## src/rtl/adc_deserializer_pkg.sv

```systemverilog
// Shared definitions for the ADC capture path and the downstream accumulator:
// sample width, bit-counter width, FSM encoding and a shift helper.
package adc_deserializer_pkg;

  localparam int SAMPLE_W = 16;
  localparam int CNT_W    = $clog2(SAMPLE_W) + 1;

  typedef logic [SAMPLE_W-1:0] sample_t;

  typedef enum logic [1:0] {
    ST_IDLE  = 2'd0,
    ST_SHIFT = 2'd1,
    ST_HOLD  = 2'd2
  } deser_state_e;

  // MSB-first serial data: older bits move toward the MSB.
  function automatic sample_t shift_in(input sample_t word, input logic bit_in);
    return {word[SAMPLE_W-2:0], bit_in};
  endfunction

endpackage

```

## src/rtl/adc_deserializer_sync_ff.sv

```systemverilog
// Single-bit multi-flop synchronizer for signals crossing into the clk domain.
// All stages clear on reset so no stale level is seen after reset release.
module sync_ff #(
  parameter int DEPTH = 2
) (
  input  logic clk,
  input  logic reset_n,
  input  logic d,
  output logic q
);

  logic [DEPTH-1:0] sync_q;
  logic [DEPTH-1:0] sync_d;

  always_comb begin
    sync_d = {sync_q[DEPTH-2:0], d};
  end

  // NOTE: state flops use non-blocking assignments so every stage samples the
  // pre-edge value of its neighbour; blocking here would collapse the chain.
  always_ff @(posedge clk or negedge reset_n) begin
    if (!reset_n) begin
      sync_q <= '0;
    end else begin
      sync_q <= sync_d;
    end
  end

  assign q = sync_q[DEPTH-1];

endmodule

```

## src/rtl/adc_deserializer.sv

```systemverilog
// Captures one channel of an I2S-style ADC stream into 16-bit samples, with a
// one-cycle valid strobe and a frame-error strobe for short frames.
module adc_deserializer
  import adc_deserializer_pkg::*;
#(
  parameter int CHANNEL     = 0,
  parameter int SYNC_STAGES = 2
) (
  input  logic                clk,
  input  logic                reset_n,
  input  logic                adc_bclk,
  input  logic                adc_lrck,
  input  logic                adc_sdata,
  output logic [SAMPLE_W-1:0] sample,
  output logic                sample_valid,
  output logic                frame_err
);

  localparam logic             SEL_LEVEL = (CHANNEL != 0);
  localparam logic [CNT_W-1:0] LAST_BIT  = CNT_W'(SAMPLE_W - 1);

  logic bclk_s;
  logic lrck_s;
  logic sdata_s;

  sync_ff #(.DEPTH(SYNC_STAGES)) u_sync_bclk (
    .clk     (clk),
    .reset_n (reset_n),
    .d       (adc_bclk),
    .q       (bclk_s)
  );

  sync_ff #(.DEPTH(SYNC_STAGES)) u_sync_lrck (
    .clk     (clk),
    .reset_n (reset_n),
    .d       (adc_lrck),
    .q       (lrck_s)
  );

  sync_ff #(.DEPTH(SYNC_STAGES)) u_sync_sdata (
    .clk     (clk),
    .reset_n (reset_n),
    .d       (adc_sdata),
    .q       (sdata_s)
  );

  logic         bclk_prev_q, bclk_prev_d;
  logic         lrck_prev_q, lrck_prev_d;
  logic         bclk_rise;
  logic         lrck_edge;
  logic         lrck_match;

  deser_state_e     state_q, state_d;
  logic [CNT_W-1:0] cnt_q, cnt_d;
  sample_t          shift_q, shift_d;
  sample_t          sample_q, sample_d;
  logic             valid_q, valid_d;
  logic             err_q, err_d;
  sample_t          shift_next;

  // lrck is only looked at on bit-clock rises, so a word-select change is
  // seen on the same bit slot the ADC uses to start the new frame.
  always_comb begin
    bclk_rise   = bclk_s & ~bclk_prev_q;
    lrck_edge   = bclk_rise & (lrck_s ^ lrck_prev_q);
    lrck_match  = (lrck_s == SEL_LEVEL);
    bclk_prev_d = bclk_s;
    lrck_prev_d = bclk_rise ? lrck_s : lrck_prev_q;
    shift_next  = shift_in(shift_q, sdata_s);
  end

  always_ff @(posedge clk or negedge reset_n) begin
    if (!reset_n) begin
      state_q <= ST_IDLE;
    end else begin
      state_q <= state_d;
    end
  end

  // NOTE: every output of a combinational block gets a default first, so no
  // path through the case leaves a signal unassigned and a latch is inferred.
  always_comb begin
    state_d = state_q;
    unique case (state_q)
      ST_IDLE: begin
        if (lrck_edge && lrck_match) state_d = ST_SHIFT;
      end
      ST_SHIFT: begin
        if (lrck_edge) begin
          state_d = ST_IDLE;
        end else if (bclk_rise && (cnt_q == LAST_BIT)) begin
          state_d = ST_HOLD;
        end
      end
      ST_HOLD: begin
        if (lrck_edge) state_d = lrck_match ? ST_SHIFT : ST_IDLE;
      end
      default: state_d = ST_IDLE;
    endcase
  end

  always_comb begin
    cnt_d    = cnt_q;
    shift_d  = shift_q;
    sample_d = sample_q;
    valid_d  = 1'b0;
    err_d    = 1'b0;
    unique case (state_q)
      ST_IDLE, ST_HOLD: begin
        // The edge that opens a frame carries no data bit of this word.
        if (lrck_edge && lrck_match) begin
          cnt_d   = '0;
          shift_d = '0;
        end
      end
      ST_SHIFT: begin
        if (lrck_edge) begin
          err_d   = 1'b1;
          cnt_d   = '0;
          shift_d = '0;
        end else if (bclk_rise) begin
          shift_d = shift_next;
          cnt_d   = cnt_q + 1'b1;
          if (cnt_q == LAST_BIT) begin
            sample_d = shift_next;
            valid_d  = 1'b1;
          end
        end
      end
      default: begin
        cnt_d   = '0;
        shift_d = '0;
      end
    endcase
  end

  always_ff @(posedge clk or negedge reset_n) begin
    if (!reset_n) begin
      bclk_prev_q <= 1'b0;
      lrck_prev_q <= 1'b0;
      cnt_q       <= '0;
      shift_q     <= '0;
      sample_q    <= '0;
      valid_q     <= 1'b0;
      err_q       <= 1'b0;
    end else begin
      bclk_prev_q <= bclk_prev_d;
      lrck_prev_q <= lrck_prev_d;
      cnt_q       <= cnt_d;
      shift_q     <= shift_d;
      sample_q    <= sample_d;
      valid_q     <= valid_d;
      err_q       <= err_d;
    end
  end

  assign sample       = sample_q;
  assign sample_valid = valid_q;
  assign frame_err    = err_q;

endmodule
```

## config.mk

```make
export PLATFORM = ihp-sg13g2
export DESIGN_NAME = adc_deserializer
export DESIGN_NICKNAME = d
export VERILOG_FILES = /design/src/rtl/adc_deserializer_pkg.sv /design/src/rtl/adc_deserializer_sync_ff.sv /design/src/rtl/adc_deserializer.sv
export SDC_FILE = /design/constraint.sdc
export NUM_CORES = 1
export LEC_CHECK = 0
export ABC_AREA = 1
export BUFFER_PORTS_ARGS = -buffer_cell sg13g2_buf_2
export CORE_ASPECT_RATIO = 1.1
export CORE_MARGIN = 25
export CORE_UTILIZATION = 25
export DETAILED_ROUTE_END_ITERATION = 10
export GPL_ROUTABILITY_DRIVEN = 0
export HOLD_SLACK_MARGIN = 0.06
export MAX_ROUTING_LAYER = Metal4
export PLACE_DENSITY = 0.37
export SETUP_SLACK_MARGIN = 0.2
export SLEW_MARGIN = 30
export SYNTH_ARGS = -nofsm -noshare
export SYNTH_HDL_FRONTEND = slang
export SYNTH_SLANG_ARGS = --single-unit
```

## constraint.sdc

```tcl
create_clock -name clk -period 1 [get_ports clk]
set_input_delay 0.1 -clock clk [delete_from_list [all_inputs] [get_ports clk]]
set_output_delay 0.1 -clock clk [all_outputs]
set_load 0.005 [all_outputs]
```

## ihp-sg13g2_excerpts/config.mk

```make
# From ihp-sg13g2/config.mk (excerpt)
# The design's config.mk overrides what is set with ?=.
export DONT_USE_CELLS += \
sg13g2_lgcp_1 \
sg13g2_sighold \
sg13g2_slgcp_1 \
sg13g2_dfrbp_2
export IO_PLACER_V ?= Metal2
export IO_PLACER_H ?= Metal3
export MIN_ROUTING_LAYER    ?= Metal2
export MAX_ROUTING_LAYER    ?= Metal5
```

## ihp-sg13g2_excerpts/tech.lef

```lef
# From ihp-sg13g2/lef/sg13g2_tech.lef (excerpt)
LAYER Metal1
  TYPE ROUTING ;
  DIRECTION HORIZONTAL ;
  PITCH 0.42 ;
  WIDTH 0.16 ;
END Metal1
LAYER Metal2
  TYPE ROUTING ;
  DIRECTION VERTICAL ;
  PITCH 0.48 ;
  WIDTH 0.20 ;
END Metal2
LAYER Metal3
  TYPE ROUTING ;
  DIRECTION HORIZONTAL ;
  PITCH 0.42 ;
  WIDTH 0.20 ;
END Metal3
LAYER Metal4
  TYPE ROUTING ;
  DIRECTION VERTICAL ;
  PITCH 0.48 ;
  WIDTH 0.20 ;
END Metal4
LAYER Metal5
  TYPE ROUTING ;
  DIRECTION HORIZONTAL ;
  PITCH 0.42 ;
  WIDTH 0.20 ;
END Metal5
# From ihp-sg13g2/lef/sg13g2_stdcell.lef (excerpt)
SITE CoreSite
  CLASS CORE ;
  SIZE 0.48 BY 3.78 ;
END CoreSite
```

## ihp-sg13g2_excerpts/setRC.tcl

```tcl
# From ihp-sg13g2/setRC.tcl (excerpt)
# kohm/um and pF/um, for estimates until the routed wires are extracted.
set_layer_rc -layer Metal2 -resistance 2.53519E-03 -capacitance 1.69121E-04
set_layer_rc -layer Metal3 -resistance 1.54329E-03 -capacitance 1.82832E-04
set_layer_rc -layer Metal4 -resistance 6.31424E-04 -capacitance 1.66454E-04
set_layer_rc -layer Metal5 -resistance 6.84051E-04 -capacitance 8.57431E-05
set_wire_rc -signal -resistance 2.07259E-03 -capacitance 1.73072E-04
set_wire_rc -clock -resistance 2.48603E-03 -capacitance 1.44812E-04
```

## ihp-sg13g2_excerpts/cells.lib

```liberty
/* An excerpt, not the whole library; the values are those that the flow read. Cells: for some kinds
   of gate, the type with the most total area after synthesis of run 1. Some cells of the worst
   setup path after synthesis of run 1 are included. Delay tables are given for some arcs of that
   path, cut to the rows and columns near its slews and loads. Where several tables fit an arc's
   edges, the slowest sets its delay; tables that set no delay on this path are left out. The other
   tables are samples, cut to their first index points. Other cells, attributes and tables are
   omitted. */
/* ihp-sg13g2/lib/sg13g2_stdcell_typ_1p20V_25C.lib */
library (sg13g2_stdcell_typ_1p20V_25C) {
  delay_model : table_lookup;
  capacitive_load_unit (1,pf);
  leakage_power_unit : "1pW";
  time_unit : "1ns";
  voltage_unit : "1V";
  nom_temperature : 25;
  nom_voltage : 1.2;
  operating_conditions (sg13g2_stdcell_typ_1p20V_25C) {
    process : 1;
    temperature : 25;
    voltage : 1.2;
  }
  power_lut_template (POWER_7x7ds1) {
    variable_1 : input_transition_time;
    variable_2 : total_output_net_capacitance;
  }
  lu_table_template (TIMING_DELAY_7x7ds1) {
    variable_1 : input_net_transition;
    variable_2 : total_output_net_capacitance;
  }
  power_lut_template (passive_POWER_7x1ds1) {
    variable_1 : input_transition_time;
  }
  cell (sg13g2_buf_8) {
    area : 23.5872;
    pin (X) {
      direction : "output";
      function : "A";
      timing () {
        related_pin : "A";
        timing_sense : positive_unate;
        timing_type : combinational;
        cell_fall (TIMING_DELAY_7x7ds1) {
          index_1 ("0.0966, 0.174, 0.3294");
          index_2 ("0.001, 0.1872, 0.312");
          values ( \
            "0.100198, 0.166951, 0.202729", \
            "0.124937, 0.193854, 0.229647", \
            "0.160674, 0.234479, 0.270332" \
          );
        }
      }
    }
    pin (A) {
      direction : "input";
      capacitance : 0.00856578;
    }
  }
  cell (sg13g2_dfrbpq_1) {
    area : 48.9888;
    cell_leakage_power : 510.516;
    pin (Q) {
      direction : "output";
      function : "IQ";
      timing () {
        related_pin : "CLK";
        timing_sense : non_unate;
        timing_type : rising_edge;
        cell_rise (TIMING_DELAY_7x7ds1) {
          index_1 ("0.0186, 0.0966");
          index_2 ("0.001, 0.0234");
          values ( \
            "0.156312, 0.221556", \
            "0.193883, 0.259702" \
          );
        }
      }
    }
    pin (CLK) {
      direction : "input";
      capacitance : 0.00276968;
      internal_power () {
        rise_power (passive_POWER_7x1ds1) {
          index_1 ("0.0186, 0.0966");
          values ( \
            "0.0110468, 0.0106605" \
          );
        }
      }
    }
    pin (D) {
      direction : "input";
      capacitance : 0.00141962;
    }
    pin (RESET_B) {
      direction : "input";
      capacitance : 0.00508666;
    }
    ff (IQ,IQN) {
      clear : "RESET_B'";
      clocked_on : "CLK";
      next_state : "D";
    }
  }
  cell (sg13g2_inv_1) {
    area : 5.4432;
    pin (Y) {
      direction : "output";
      function : "!(A)";
      timing () {
        related_pin : "A";
        timing_sense : negative_unate;
        timing_type : combinational;
        cell_rise (TIMING_DELAY_7x7ds1) {
          index_1 ("0.0186, 0.0966, 0.174");
          index_2 ("0.001, 0.0234, 0.039");
          values ( \
            "0.0205647, 0.0848969, 0.128137", \
            "0.0398334, 0.127379, 0.172342", \
            "0.0494593, 0.16103, 0.211237" \
          );
        }
      }
    }
    pin (A) {
      direction : "input";
      capacitance : 0.00286745;
    }
  }
  cell (sg13g2_nand2_1) {
    area : 7.2576;
    cell_leakage_power : 81.2456;
    pin (Y) {
      direction : "output";
      function : "!(A*B)";
      internal_power () {
        related_pin : "B";
        rise_power (POWER_7x7ds1) {
          index_1 ("0.0186, 0.0966");
          index_2 ("0.001, 0.0234, 0.039");
          values ( \
            "0.00191815, 0.00206323, 0.00203896", \
            "0.00176814, 0.00192937, 0.00193448" \
          );
        }
      }
    }
    pin (A) {
      direction : "input";
      capacitance : 0.00288593;
    }
    pin (B) {
      direction : "input";
      capacitance : 0.00297812;
    }
  }
  cell (sg13g2_nand2_2) {
    area : 10.8864;
    pin (Y) {
      direction : "output";
      function : "!(A*B)";
      timing () {
        related_pin : "A";
        timing_sense : negative_unate;
        timing_type : combinational;
        cell_rise (TIMING_DELAY_7x7ds1) {
          index_1 ("0.0186, 0.0966");
          index_2 ("0.001, 0.0468");
          values ( \
            "0.0204448, 0.0866931", \
            "0.0389719, 0.129352" \
          );
        }
        cell_fall (TIMING_DELAY_7x7ds1) {
          index_1 ("0.0186, 0.0966");
          index_2 ("0.001, 0.0468");
          values ( \
            "0.027759, 0.128487", \
            "0.0486642, 0.169885" \
          );
        }
      }
    }
    pin (A) {
      direction : "input";
      capacitance : 0.00559162;
    }
    pin (B) {
      direction : "input";
      capacitance : 0.00571313;
    }
  }
  cell (sg13g2_nor2_2) {
    area : 10.8864;
    pin (Y) {
      direction : "output";
      function : "!(A+B)";
      timing () {
        related_pin : "A";
        timing_sense : negative_unate;
        timing_type : combinational;
        cell_rise (TIMING_DELAY_7x7ds1) {
          index_1 ("0.0186, 0.0966");
          index_2 ("0.001, 0.0234");
          values ( \
            "0.0393946, 0.106203", \
            "0.0627281, 0.136898" \
          );
        }
      }
    }
    pin (A) {
      direction : "input";
      capacitance : 0.00580332;
    }
    pin (B) {
      direction : "input";
      capacitance : 0.00560432;
    }
  }
  cell (sg13g2_o21ai_1) {
    area : 9.072;
    cell_leakage_power : 126.64;
    pin (Y) {
      direction : "output";
      function : "!((A1+A2)*B1)";
      timing () {
        related_pin : "B1";
        timing_sense : negative_unate;
        timing_type : combinational;
        when : "(!A1 * A2)";
        cell_fall (TIMING_DELAY_7x7ds1) {
          index_1 ("0.0186, 0.0966");
          index_2 ("0.001, 0.0234");
          values ( \
            "0.0305325, 0.125421", \
            "0.0513187, 0.164905" \
          );
        }
      }
    }
    pin (A1) {
      direction : "input";
      capacitance : 0.00337155;
    }
    pin (A2) {
      direction : "input";
      capacitance : 0.0033406;
    }
    pin (B1) {
      direction : "input";
      capacitance : 0.00320963;
    }
  }
}
```

# Word-level counts from Yosys, hierarchy flattened
# Index checks and enable logic that the tools add are counted.
[totals] ff_bits=48 latch_bits=0 mem_bits_rw=0 romBits=0 inputBits=5 output_inout_bits=18 elab_cells=53 memories=0
[op_classes] addsub=1 multipliers=0 n_div=0 n_lt_le_gt_ge=0 eq_ne=8 n_shift=0 n_mux=20 bitwise_logic=6 reduce_logical=7
[op_table] op="$mux W15" count=3
[op_table] op="$pmux W15 S2" count=1
[op_table] op="$mux W5" count=3
[op_table] op="$pmux W5 S2" count=1
[op_table] op="$mux W2" count=4
[op_table] op="$mux W1" count=7
[op_table] op="$ne A2 B2 Y1 const B" count=3
[op_table] op="$ne A3 B3 Y1 const B" count=2
[op_table] op="$pmux W2 S3" count=1
[op_table] op="$add A5 B1 Y5 const B" count=1
[op_table] op="$eq A5 B4 Y1 const B" count=1
[op_table] op="$reduce_and A4 Y1" count=1
[op_table] op="$not A1 Y1" count=3
[op_table] op="$reduce_and A3 Y1" count=1
[op_table] op="$and A1 B1 Y1" count=2
[op_table] op="$eq A2 B1 Y1 const B" count=1
[op_table] op="$eq A2 B2 Y1 const B" count=1
[op_table] op="$logic_and A1 B1 Y1" count=2
[op_table] op="$logic_not A2 Y1" count=1
[op_table] op="$reduce_and A2 Y1" count=1
[op_table] op="$reduce_or A2 Y1" count=1
[op_table] op="$xor A1 B1 Y1" count=1

# Depth between registers and ports, before layout
# Gate-level depths: netlist of run 1.
[depth] word_depth=6 mapped_depth=9

# Modules after synthesis
# Synthesis of run 1 repeated with hierarchy kept, for this count alone.
[unflattened] cells_unflattened=208 hier_area_um2=3695.9
[by_module_without_submodules] mod="adc_deserializer" instances=1 cells_each=202 area_each_um2=3402.0 seq_area_each_um2=2057.5
[by_module_without_submodules] mod="sync_ff" instances=3 cells_each=2 area_each_um2=98.0 seq_area_each_um2=98.0

# Worst setup path after synthesis of run 1
# Ideal clock, no wire load.
[synth_path] kind="reg-to-reg" start="register cnt_q[1]" end="register sample_q[10], in the netlist sample[10]" t_arrival_ps=787 path_slack_ps=92 path_stages_with_launch=9 synth_period_minus_slack_ps=908 cell_sequence="dfrbpq_1 nand2_1 nor2_2 nand3_1 inv_1 nand2_2 buf_8 nand2_2 o21ai_1"
[synth_between] elab_chain_cells=2
[synth_rtl] item="start, declared" line="adc_deserializer.sv:54" text="logic [CNT_W-1:0] cnt_q, cnt_d;"
[synth_rtl] item="start signal, assigned" line="adc_deserializer.sv:149" text="cnt_q <= cnt_d;"
[synth_rtl] item="$eq A5 B4 Y1" line="adc_deserializer.sv:124" text="if (cnt_q == LAST_BIT) begin"
[synth_rtl] item="$reduce_and A4 Y1 (no source line)"
[synth_rtl] item="end signal, assigned" line="adc_deserializer.sv:151" text="sample_q <= sample_d;"
[synth_rtl] item="end, declared" line="adc_deserializer.sv:56" text="sample_t sample_q, sample_d;"
# No other way between the ends.
# A chain may end at the register's enable or synchronous reset.

# Final worst setup path of run 1
[layout_path] start="register bclk_prev_q" end="register shift_q[10]"
[layout_between] elab_chain_cells=6 elab_cells_between_ends=9 classes_between="eq/ne (2); mux (2); bitwise (3); reduce/logical (2)"
[layout_rtl] item="start, declared" line="adc_deserializer.sv:47" text="logic bclk_prev_q, bclk_prev_d;"
[layout_rtl] item="start signal, assigned" line="adc_deserializer.sv:147" text="bclk_prev_q <= bclk_prev_d;"
[layout_rtl] item="$not A1 Y1 (*)" line="adc_deserializer.sv:64" text="bclk_rise = bclk_s & ~bclk_prev_q;"
[layout_rtl] item="$and A1 B1 Y1 (*)" line="adc_deserializer.sv:64"
[layout_rtl] item="$and A1 B1 Y1" line="adc_deserializer.sv:65" text="lrck_edge = bclk_rise & (lrck_s ^ lrck_prev_q);"
[layout_rtl] item="$logic_and A1 B1 Y1" line="adc_deserializer.sv:111" text="if (lrck_edge && lrck_match) begin"
[layout_rtl] item="$ne A2 B2 Y1 (no source line)"
[layout_rtl] item="$reduce_and A2 Y1 (no source line)"
[layout_rtl] item="end signal, assigned" line="adc_deserializer.sv:150" text="shift_q <= shift_d;"
[layout_rtl] item="end, declared" line="adc_deserializer.sv:55" text="sample_t shift_q, shift_d;"
# Every way passes the cells marked *; elsewhere a longest branch is shown, timed or not.

# Cells and area after synthesis of run 1, for the excerpt's cell types
[synth_cell_usage] lib_cell="dfrbpq_1" count=48 area_um2=2351.5
[synth_cell_usage] lib_cell="nand2_1" count=58 area_um2=420.9
[synth_cell_usage] lib_cell="o21ai_1" count=18 area_um2=163.3
[synth_cell_usage] lib_cell="nand2_2" count=12 area_um2=130.6
[synth_cell_usage] lib_cell="inv_1" count=23 area_um2=125.2
[synth_cell_usage] lib_cell="buf_8" count=4 area_um2=94.3
[synth_cell_usage] lib_cell="nor2_2" count=3 area_um2=32.7
[synth_cell_usage] lib_cell="other types (15)" count=41 area_um2=417.3
[synth_cell_usage] lib_cell="total" count=207 area_um2=3735.8

# Slew, load and delay along the worst setup path after synthesis of run 1
# Ideal clock, no wire load.
[synth_launch] kind="reg-to-reg" launch_clk_at_ns=0.0000
[synth_arcs] lib_cell="dfrbpq_1" arc="CLK to Q" edge_in_out="rise to rise" in_slew_ns=0.0000 output_load_pF=0.0177 cell_delay_ns=0.1958 t_out_ns=0.1958
[synth_arcs] lib_cell="nand2_1" arc="A to Y" edge_in_out="rise to fall" in_slew_ns=0.0812 output_load_pF=0.0058 cell_delay_ns=0.0720 t_out_ns=0.2678
[synth_arcs] lib_cell="nor2_2" arc="A to Y" edge_in_out="fall to rise" in_slew_ns=0.0560 output_load_pF=0.0080 cell_delay_ns=0.0726 t_out_ns=0.3405
[synth_arcs] lib_cell="nand3_1" arc="A to Y" edge_in_out="rise to fall" in_slew_ns=0.0570 output_load_pF=0.0057 cell_delay_ns=0.0861 t_out_ns=0.4266
[synth_arcs] lib_cell="inv_1" arc="A to Y" edge_in_out="fall to rise" in_slew_ns=0.0768 output_load_pF=0.0057 cell_delay_ns=0.0520 t_out_ns=0.4786
[synth_arcs] lib_cell="nand2_2" arc="A to Y" edge_in_out="rise to fall" in_slew_ns=0.0424 output_load_pF=0.0366 cell_delay_ns=0.1174 t_out_ns=0.5960
[synth_arcs] lib_cell="buf_8" arc="A to X" edge_in_out="fall to fall" in_slew_ns=0.1211 output_load_pF=0.0550 cell_delay_ns=0.1276 t_out_ns=0.7236
[synth_arcs] lib_cell="nand2_2" arc="A to Y" edge_in_out="fall to rise" in_slew_ns=0.0392 output_load_pF=0.0033 cell_delay_ns=0.0290 t_out_ns=0.7526
[synth_arcs] lib_cell="o21ai_1" arc="B1 to Y" edge_in_out="rise to fall" in_slew_ns=0.0247 output_load_pF=0.0014 cell_delay_ns=0.0340 t_out_ns=0.7866
[synth_path_end] t_arrival_ns=0.7866 t_required_ns=0.8786 path_slack_ns=0.0921

==> metrics.csv, run 1 <==
stage,metric,value,unit
timing,finalSetupViolCount,0,
timing,fin_skew,4.222,ps
placement,placed_cells,252,
clock_tree,cts_buffers,9,
placement,dp_hpwl,4422,um
synth,avgSynthCellArea,18.05,um2
synth,ys_top_cells_by_area,"dfrbpq_1, nand2_1, nand3_1",
floorplanning,tap_cells,0,
synth,synth_top_area_share,62.94,%
global_route,grt_pass1_vias,1593,
final_layout,fillCellCount,965,
placement,io_buffers,22,
final_layout,fin_util,31.71,%
synth,syn_inst,207,
job,maxCapViolCount,0,
clock_tree,clkLatencyLatePin,230,ps
synth,syn-num-nets,212,
final_layout,area_growth,22.49,%
worst_setup_path,crit_type,register to register,
routing,metal4_length,4,um
clock_tree,cts_tree,done,
placement,place_ws,19.09,ps
timing,max_slew_margin,93.14,%
synth,synth_cell_types,22,
floorplanning,pin_count,23,
synth,synth_most_common_cell,nand2_1,
power_and_ir_drop,power.density,1024,nW/um2
timing,hold_violations,0,
clock_tree,root_buffer,buf_4,
hold_path,hold_path.class,primary input to async pin,
timing,fin_crit,967.1,ps
synth,syn_area,3736,um2
routing,wl_per_cell,21.78,um
final_layout,n_antenna_cell,0,
status,outcome,"finished, final reports clean",
timing,tightest_slew,172.1,ps
final_layout,finalInstanceArea,4576,um2
floorplanning,num_rows,33,
routing,drtPass1Iterations,3,
worst_setup_path,critPathRequiredTime,1120,ps
routing,wl,6010,um
clock_tree,htree_num_levels,3,
global_route,grt_util_all_layers,4.200,%
synth,ys.flop_type,dfrbpq_1,
timing,fmax,1034,MHz
worst_setup_path,crit_chain,inv_4 > nand2_2 > nor3_2 > nor2b_2 > nor2b_2 > buf_8 > buf_1 > buf_1 > nand3_1 > nand2_1,
routing,top_layer,Metal4,
final_layout,multi_input_comb_area,1121,um2
synth,ys_warn_count,1,
clock_tree,clk_pin_slew,50,ps
placement,place_area,4142,um2
clock_tree,clock-sinks,48,
global_route,antenna_found_initial,0,
power_and_ir_drop,max-vdd-ir-drop,0.01111,V
synth,ys_seq_area_share,62.94,%
worst_setup_path,max_stage_delay,190,ps
global_route,grt_max_degree,9,
worst_setup_path,critPathCaptureType,register,
floorplanning,die_height,178.2,um
timing,layout_setup_ws,32.85,ps
synth,yosysTopAreaCell,dfrbpq_1,
routing,avgViaCountPerCell,5.159,
timing,drv_fanout,0,
final_layout,final-seq-area,2362,um2
floorplanning,initial_utilization,25.89,%
worst_setup_path,path_max_fanout,5,
routing,ant_nets,0,
worst_setup_path,cp_slowest_cell,dfrbpq_2,
routing,wl_metal2,3438,um
timing,rsz0062_at_grt,true,
routing,vias,1424,
synth,yosys_register_bits,48,
power_and_ir_drop,finalPower,4.685,mW
floorplanning,core_area,14430,um2
power_and_ir_drop,leakagePower,636.2,nW
timing,fin_crit_sh,96.71,%
clock_tree,clockBufferDepth,2,
worst_setup_path,start_kind,register,
global_route,grt_first_pass_wirelength,9799,um
floorplanning,dieArea,29680,um2
synth,synth_commonest_cells,"nand2_1, dfrbpq_1, inv_1",
final_layout,drive_above_1_share,31.16,%
routing,drc,0,
worst_setup_path,crit_arrival,1090,ps
routing,dr_wl_metal3,2567,um
timing,report.final.slew_viol_count,0,
final_layout,final_nets,279,
routing,drtIter0Drc,29,
floorplanning,die_width,166.6,um
global_route,grt_overflow,0,
final_layout,instances_no_fill,276,
[where the power goes]
part / total, mW / internal (mW) / switching [mW]
Clock: 0.804 / 0.376 / 0.427
Combinational: 0.979 / 0.512 / 0.467
Sequential: 2.90 / 2.83 / 0.0705
Total: 4.69 / 3.72 / 0.965
[registers in the layout, indices dropped and copies added, names as in the netlist]
name,flops
bclk_prev_q,1
cnt_q,5
u_sync_bclk.sync_q,2
shift_q,15
state_q,2
u_sync_sdata.sync_q,2
lrck_prev_q,1
sample_valid,1
sample,16
frame_err,1
u_sync_lrck.sync_q,2
[stage by stage]
| step | hold slack [ps] | setup TNS [ps] |
|---|---|---|
| after global routing | 123.3 | -534.3 |
| after detailed placement | 184.2 | 0 |
| after CTS | 130.9 | 0 |
| after global placement | 184.6 | 0 |
| final | 137.2 | 0 |
| after floorplan | 132.2 | 0 |
[critical path: cells and delay by family, from the launching register on]
kind / cells / cell delay (ps)
flops: 1 / 190
buf+inv: 4 / 250
simple gates: 6 / 410
[cells in the final DEF, fill, tap and decap left out]
master / n
nand2_1: 52
nand3_1: 22
inv_1: 22
a21oi_1: 1
xnor2_1: 3
nand2_2: 18
a21oi_2: 1
xor2_1: 1
dfrbpq_2: 6
and3_1: 1
buf_2: 27
inv_2: 1
nor2_1: 1
dlygate4sd3_1: 3
buf_16: 1
inv_4: 1
nor2b_2: 2
buf_8: 9
dfrbpq_1: 42
nand2b_1: 1
buf_4: 15
nor2_2: 3
o21ai_1: 18
buf_1: 23
nor3_2: 1
inv_8: 1
[area by class of cell]
class	instances	area share [%]
flip-flops and latches	48	51.63
clock buffers	13	3.489
multi-input cells	125	24.50
inverters	25	3.410
repair buffers	65	16.97
[final timing paths]
check / startpoint / endpoint / slack, ps / depth (start not counted)
setup / recovery: bclk_prev_q / shift_q[10] / 30 / 10
hold / removal: reset_n / cnt_q[0] / 140 / 1
setup reg to reg: bclk_prev_q / shift_q[10] / 30 / 10
hold reg to reg: u_sync_sdata.sync_q[0] / u_sync_sdata.sync_q[1] / 200 / 0
max in group asynchronous: reset_n / shift_q[2] / 560 / 3
min in group clk: u_sync_sdata.sync_q[0] / u_sync_sdata.sync_q[1] / 200 / 0
[cells by family after synthesis]
family	count (synthesis)	share of synthesized area (%)
simple gates	101	22.78
flops	48	62.94
xor+xnor	4	1.554
buf+inv	34	7.722
compound gates	20	5.002
[layer usage]
layer / up-vias / track usage (%)
Metal5: - / -
Metal1: 826 / -
Metal4: 0 / 0
Metal2: 596 / 7.613
Metal3: 2 / 4.794
[what timing repair did]
action                                  in CTS  in global routing
hold buffers                                 3                  0
gates cloned                                 0                  0
endpoints found under the setup margin      39                 39
hold endpoints to repair                     3                  0
setup buffers                                5                  3
gates resized for setup                      7                 18
pin swaps                                    2                  3
No activity file was read; power rests on OpenSTA's default activity.
==> run 2: changes to the inputs <==
- GPL_ROUTABILITY_DRIVEN: 0 -> 1
- clock period: 1 -> 1.1 ns (I/O delays scaled with it)
==> metrics.csv, run 2 (synthesis gave the netlist of run 1 again) <==
stage,metric,value,unit,change
worst_setup_path,path_max_fanout,7,,was 5
clock_tree,clk_pin_slew,50,ps,about the same
floorplanning,core_area,14430,um2,unchanged
worst_setup_path,critPathRequiredTime,1210,ps,was 1120 ps
routing,drtIter0Drc,67,,was 29
placement,placed_cells,247,,was 252
floorplanning,pin_count,23,,unchanged
placement,place_area,4046,um2,was 4142 um2
global_route,grt_first_pass_wirelength,9676,um,was 9799 um
global_route,grt_pass1_vias,1562,,was 1593
timing,tightest_slew,115.1,ps,was 172.1 ps
final_layout,layout_common_cells,"nand2_1, dfrbpq_1, buf_2",,unchanged
final_layout,final_nets,274,,was 279
worst_setup_path,worstReg2RegStart,bclk_prev_q,,unchanged
final_layout,fin_util,31.81,%,was 31.71%
timing,finalSetupViolCount,0,,unchanged
worst_setup_path,max_stage_delay,200,ps,was 190 ps
global_route,grt_util_all_layers,4.187,%,was 4.200%
floorplanning,num_rows,33,,unchanged
final_layout,drive_above_1_share,31.14,%,was 31.16%
final_layout,instances_no_fill,273,,was 276
placement,gp_congestion,0.5475,,
final_layout,finalInstanceArea,4590,um2,was 4576 um2
clock_tree,htree_num_levels,3,,unchanged
timing,report.final.slew_viol_count,0,,unchanged
placement,io_buffers,22,,unchanged
hold_path,hold_path.class,primary input to async pin,,unchanged
routing,vias,1421,,was 1424
timing,max_slew_margin,95.41,%,was 93.14%
worst_setup_path,crit_family,buffers and inverters,,was simple AND/OR/NAND/NOR gates
final_layout,fillCellCount,989,,was 965
job,maxCapViolCount,0,,unchanged
routing,ant_nets,0,,unchanged
placement,dp_hpwl,4363,um,was 4422 um
timing,fin_skew,3.831,ps,was 4.222 ps
clock_tree,clockBufferDepth,2,,unchanged
timing,fin_crit,977.5,ps,was 967.1 ps
floorplanning,dieArea,29680,um2,unchanged
routing,drc,0,,unchanged
global_route,antenna_found_initial,0,,unchanged
final_layout,largest_register_ffs,16,,unchanged
timing,fmax,1023,MHz,was 1034 MHz
clock_tree,cts_tree,done,,unchanged
timing,drv_fanout,0,,unchanged
clock_tree,cts_buffers,9,,unchanged
worst_setup_path,worst-path-buf-inv,5,,was 4
floorplanning,initial_utilization,25.89,%,unchanged
final_layout,area_growth,22.88,%,was 22.49%
worst_setup_path,startpoint,bclk_prev_q,,unchanged
clock_tree,clock-sinks,48,,unchanged
power_and_ir_drop,max-vdd-ir-drop,0.004914,V,was 0.01111 V
worst_setup_path,worst-path-stages,9,,was 10
worst_setup_path,crit_arrival,1090,ps,about the same
global_route,grt_max_degree,9,,unchanged
routing,drtPass1Iterations,3,,unchanged
floorplanning,tap_cells,0,,unchanged
timing,hold_violations,0,,unchanged
timing,fin_hold_ws,86.33,ps,was 137.2 ps
worst_setup_path,endpoint,sample[6],,was shift_q[10]
global_route,use_metal2,7.690,%,was 7.613%
timing,rsz0062_at_grt,true,,unchanged
final_layout,final_common_cell,nand2_1,,unchanged
worst_setup_path,reg2reg_setup_slack,120,ps,was 30 ps
worst_setup_path,reg2reg_depth,9,,was 10
global_route,top_usage_layer,Metal2,,unchanged
global_route,grt_use_metal3,4.702,%,was 4.794%
final_layout,n_antenna_cell,0,,unchanged
timing,layout_setup_ws,122.5,ps,was 32.85 ps
worst_setup_path,r2r_end,sample[6],,was shift_q[10]
routing,wl_per_cell,21.60,um,was 21.78 um
worst_setup_path,start_kind,register,,unchanged
worst_setup_path,critPathCaptureType,register,,unchanged
worst_setup_path,crit_type,register to register,,unchanged
timing,fin_crit_sh,88.86,%,was 96.71%
final_layout,final-seq-area,2362,um2,unchanged
global_route,metal4_usage,0,%,unchanged
power_and_ir_drop,finalPower,4.212,mW,was 4.685 mW
clock_tree,root_buffer,buf_4,,unchanged
power_and_ir_drop,leakagePower,632.6,nW,was 636.2 nW
worst_setup_path,crit_chain,inv_4 > nand2_2 > inv_2 > nand3_1 > inv_1 > nand2_2 > buf_8 > buf_8 > o21ai_1,,was inv_4 > nand2_2 > nor3_2 > nor2b_2 > nor2b_2 > buf_8 > buf_1 > buf_1 > nand3_1 > nand2_1
worst_setup_path,cp_slowest_cell,dfrbpq_2,,unchanged
timing,fin_setup_tns,0,ps,unchanged
clock_tree,clkLatencyLatePin,240,ps,was 230 ps
routing,avgViaCountPerCell,5.205,,was 5.159
floorplanning,die_width,166.6,um,unchanged
status,outcome,"finished, final reports clean",,unchanged
final_layout,multi_input_comb_area,1103,um2,was 1121 um2
global_route,grt_overflow,0,,unchanged
routing,wl,5898,um,was 6010 um
placement,place_ws,79.93,ps,was 19.09 ps
floorplanning,die_height,178.2,um,unchanged
power_and_ir_drop,power.density,917.6,nW/um2,was 1024 nW/um2
==> run 2: cell types whose count changed in the layout (fill, tap and decap cells not counted) <==
cell,previous run,this run
nand2_2,18,13
inv_2,1,2
buf_1,23,16
buf_2,27,31
inv_8,1,0
buf_8,9,12
nand2_1,52,57
buf_4,15,11
buf_16,1,2
==> run 2: layer usage <==
metal / up-vias / routed length, um
Metal5: - / 0
Metal4: 0 / 7
Metal3: 4 / 2545
Metal2: 600 / 3345
Metal1: 817 / -
==> run 2: worst min-delay path by stage <==
stage | slack [ps] | to | from | cells after the start
after CTS | 80 | u_sync_bclk.sync_q[0] | reset_n | 1
final | 90 | u_sync_bclk.sync_q[0] | reset_n | 1
after floorplan | 140 | u_sync_bclk.sync_q[0] | adc_bclk | 0
after detailed placement | 180 | u_sync_sdata.sync_q[1] | u_sync_sdata.sync_q[0] | 0
after global routing | 60 | u_sync_bclk.sync_q[0] | reset_n | 1
after global placement | 180 | u_sync_bclk.sync_q[1] | u_sync_bclk.sync_q[0] | 0
==> run 2: area by class of cell <==
type	instances	share of cell area (%)
multi-input cells	125	24.03
inverters	25	3.162
clock buffers	15	3.794
repair buffers	60	17.55
flip-flops and latches	48	51.46
==> run 2: power breakdown <==
part / total, mW / internal (mW) / switching, mW
Clock: 0.750 / 0.362 / 0.388
Sequential: 2.64 / 2.58 / 0.0616
Combinational: 0.824 / 0.426 / 0.399
Total: 4.21 / 3.36 / 0.848
==> run 2: worst register-to-register path, stage by stage (launching register included) <==
cell and delay (ps):
dfrbpq_2 200, inv_4 20, nand2_2 80, inv_2 40
nand3_1 100, inv_1 60, nand2_2 80, buf_8 110
buf_8 90, o21ai_1 70
==> run 2: timing repair <==
| item | in CTS | in global routing |
|---|---|---|
| gates resized for setup | 29 | 5 |
| hold endpoints to repair | 3 | 0 |
| hold buffers | 3 | 0 |
| setup buffers | 8 | 0 |
| pin swaps | 4 | 2 |
| endpoints found under the setup margin | 38 | 39 |
==> run 3: changes to the inputs <==
- CORE_ASPECT_RATIO: 1.1 -> 0.5
- TNS_END_PERCENT: not set -> 50
==> metrics.csv, run 3 (synthesis gave the netlist of run 1 again) <==
stage,metric,value,unit,change
timing,rsz0062_at_grt,true,,unchanged
timing,fmax,984.9,MHz,was 1023 MHz
global_route,antenna_found_initial,0,,unchanged
power_and_ir_drop,p_int,3.653,mW,was 3.364 mW
final_layout,drive_above_1_share,31.14,%,about the same
placement,io_buffers,22,,unchanged
timing,max_slew_margin,95.17,%,was 95.41%
final_layout,layout_common_cells,"nand2_1, dfrbpq_1, buf_1",,"was nand2_1, dfrbpq_1, buf_2"
power_and_ir_drop,power.density,940.9,nW/um2,was 917.6 nW/um2
routing,vias,1549,,was 1421
floorplanning,tap_cells,0,,unchanged
final_layout,area_growth,30.40,%,was 22.88%
clock_tree,htree_num_levels,3,,unchanged
timing,report.final.slew_viol_count,0,,unchanged
floorplanning,die_width,222.9,um,was 166.6 um
power_and_ir_drop,power_frac_seq,58.0,%,was 62.6%
final_layout,final_common_cell,nand2_1,,unchanged
global_route,grt_first_pass_wirelength,10650,um,was 9676 um
global_route,grt_use_metal3,5.245,%,was 4.702%
power_and_ir_drop,max-vdd-ir-drop,0.02560,V,was 0.004914 V
timing,fin_skew,1.719,ps,was 3.831 ps
final_layout,finalInstanceArea,4872,um2,was 4590 um2
timing,fin_hold_ws,192.8,ps,was 86.33 ps
global_route,top_usage_layer,Metal2,,unchanged
worst_setup_path,cpMostUsedCell,buf_1,,
placement,dp_hpwl,4434,um,was 4363 um
final_layout,fin_util,34.00,%,was 31.81%
worst_setup_path,path_max_fanout,4,,was 7
power_and_ir_drop,clkPwrFrac,24.4,%,was 17.8%
power_and_ir_drop,leakagePower,616.9,nW,was 632.6 nW
worst_setup_path,critPathCaptureType,register,,unchanged
global_route,grt_pass1_vias,1772,,was 1562
power_and_ir_drop,p_sw_share,20.29,%,was 20.13%
routing,drc,0,,unchanged
clock_tree,root_buffer,buf_8,,was buf_4
global_route,metal4_usage,0,%,unchanged
final_layout,largest_register_ffs,16,,unchanged
clock_tree,clock-sinks,48,,unchanged
timing,layout_setup_ws,84.71,ps,was 122.5 ps
job,maxCapViolCount,0,,unchanged
worst_setup_path,critPathRequiredTime,1150,ps,was 1210 ps
hold_path,hold_path.class,primary input to async pin,,unchanged
routing,ant_nets,0,,unchanged
final_layout,n_antenna_cell,0,,unchanged
floorplanning,num_rows,22,,was 33
placement,gp_congestion,0.5496,,was 0.5475
placement,placed_cells,247,,unchanged
global_route,grt_util_all_layers,4.401,%,was 4.187%
clock_tree,clockBufferDepth,2,,unchanged
timing,drv_fanout,0,,unchanged
final_layout,final_nets,289,,was 274
worst_setup_path,crit_arrival,1070,ps,was 1090 ps
worst_setup_path,worst-path-buf-inv,9,,was 5
status,outcome,"finished, final reports clean",,unchanged
power_and_ir_drop,finalPower,4.584,mW,was 4.212 mW
placement,place_area,4108,um2,was 4046 um2
floorplanning,core_area,14330,um2,was 14430 um2
power_and_ir_drop,p_sw,930.2,uW,was 848.1 uW
floorplanning,die_height,136.4,um,was 178.2 um
clock_tree,clkLatencyLatePin,180,ps,was 240 ps
clock_tree,clk_pin_slew,30,ps,was 50 ps
worst_setup_path,max_stage_delay,190,ps,was 200 ps
worst_setup_path,worstReg2RegStart,bclk_prev_q,,unchanged
global_route,grt_max_degree,9,,unchanged
floorplanning,dieArea,30410,um2,was 29680 um2
global_route,use_metal2,7.693,%,was 7.690%
routing,drtPass1Iterations,4,,was 3
final_layout,instances_no_fill,289,,was 273
routing,avgViaCountPerCell,5.360,,was 5.205
worst_setup_path,crit_type,register to register,,unchanged
floorplanning,pin_count,23,,unchanged
clock_tree,cts_tree,done,,unchanged
worst_setup_path,start_kind,register,,unchanged
timing,hold_violations,0,,unchanged
power_and_ir_drop,pwr-share-comb,17.6,%,was 19.6%
timing,fin_crit_sh,92.30,%,was 88.86%
floorplanning,initial_utilization,26.07,%,was 25.89%
worst_setup_path,cp_slowest_cell,dfrbpq_2,,unchanged
routing,wl,6310,um,was 5898 um
timing,finalSetupViolCount,0,,unchanged
placement,place_ws,86.84,ps,was 79.93 ps
routing,wl_per_cell,21.83,um,was 21.60 um
worst_setup_path,crit_family,buffers and inverters,,unchanged
timing,fin_setup_tns,0,ps,unchanged
timing,tightest_slew,121.1,ps,was 115.1 ps
global_route,grt_overflow,0,,unchanged
worst_setup_path,startpoint,bclk_prev_q,,unchanged
routing,drtIter0Drc,49,,was 67
timing,fin_crit,1015,ps,was 977.5 ps
clock_tree,cts_buffers,9,,unchanged
worst_setup_path,crit_chain,inv_4 > nand2_2 > inv_2 > buf_1 > buf_1 > buf_1 > buf_1 > buf_1 > buf_1 > buf_2 > nand2_2 > o21ai_1,,was inv_4 > nand2_2 > inv_2 > nand3_1 > inv_1 > nand2_2 > buf_8 > buf_8 > o21ai_1
## run 3: cell types whose count changed in the layout (fill, tap and decap cells not counted), sizes merged
| cell | previous run | this run |
|---|---|---|
| buf | 72 | 88 |
## run 3: area by class of cell
cell class	instances	area, um2
multi-input cells	125	1121
repair buffers	75	972.5
flip-flops and latches	48	2364
clock buffers	16	263.1
fillers	947	9458
inverters	25	150.6
## run 3: power groups by stage
stage | combinational, mW | clock, mW | sequential [mW]
after floorplan | 0.405 | 0 | 2.66
after global placement | 0.565 | 0 | 2.69
after detailed placement | 0.561 | 0 | 2.69
after CTS | 0.756 | 1.16 | 2.66
after global routing | 0.898 | 1.23 | 2.67
final | 0.806 | 1.12 | 2.66
## run 3: path summary, 6_finish.rpt
check	endpoint	slack, ps	cells after the start
setup reg to reg	lrck_prev_q	80	12
min in group clk	u_sync_sdata.sync_q[1]	190	0
hold / removal	sample[1]	190	1
max in group asynchronous	cnt_q[2]	580	3
setup / recovery	lrck_prev_q	80	12
hold reg to reg	u_sync_sdata.sync_q[1]	190	0
## run 3: per-layer routing
metal	routed length, um	share of wire [%]	up-vias
Metal3	2861	45	2
Metal2	3408	54	696
Metal5	0	0	-
Metal4	40	0.63	0
Metal1	-	-	851
## run 3: what timing repair did
item / CTS / global route
hold buffers: 3 / 0
endpoints found under the setup margin: 38 / 40
setup buffers: 21 / 2
hold endpoints to repair: 3 / 0
pin swaps: 6 / 13
resized for setup: 23 / 19
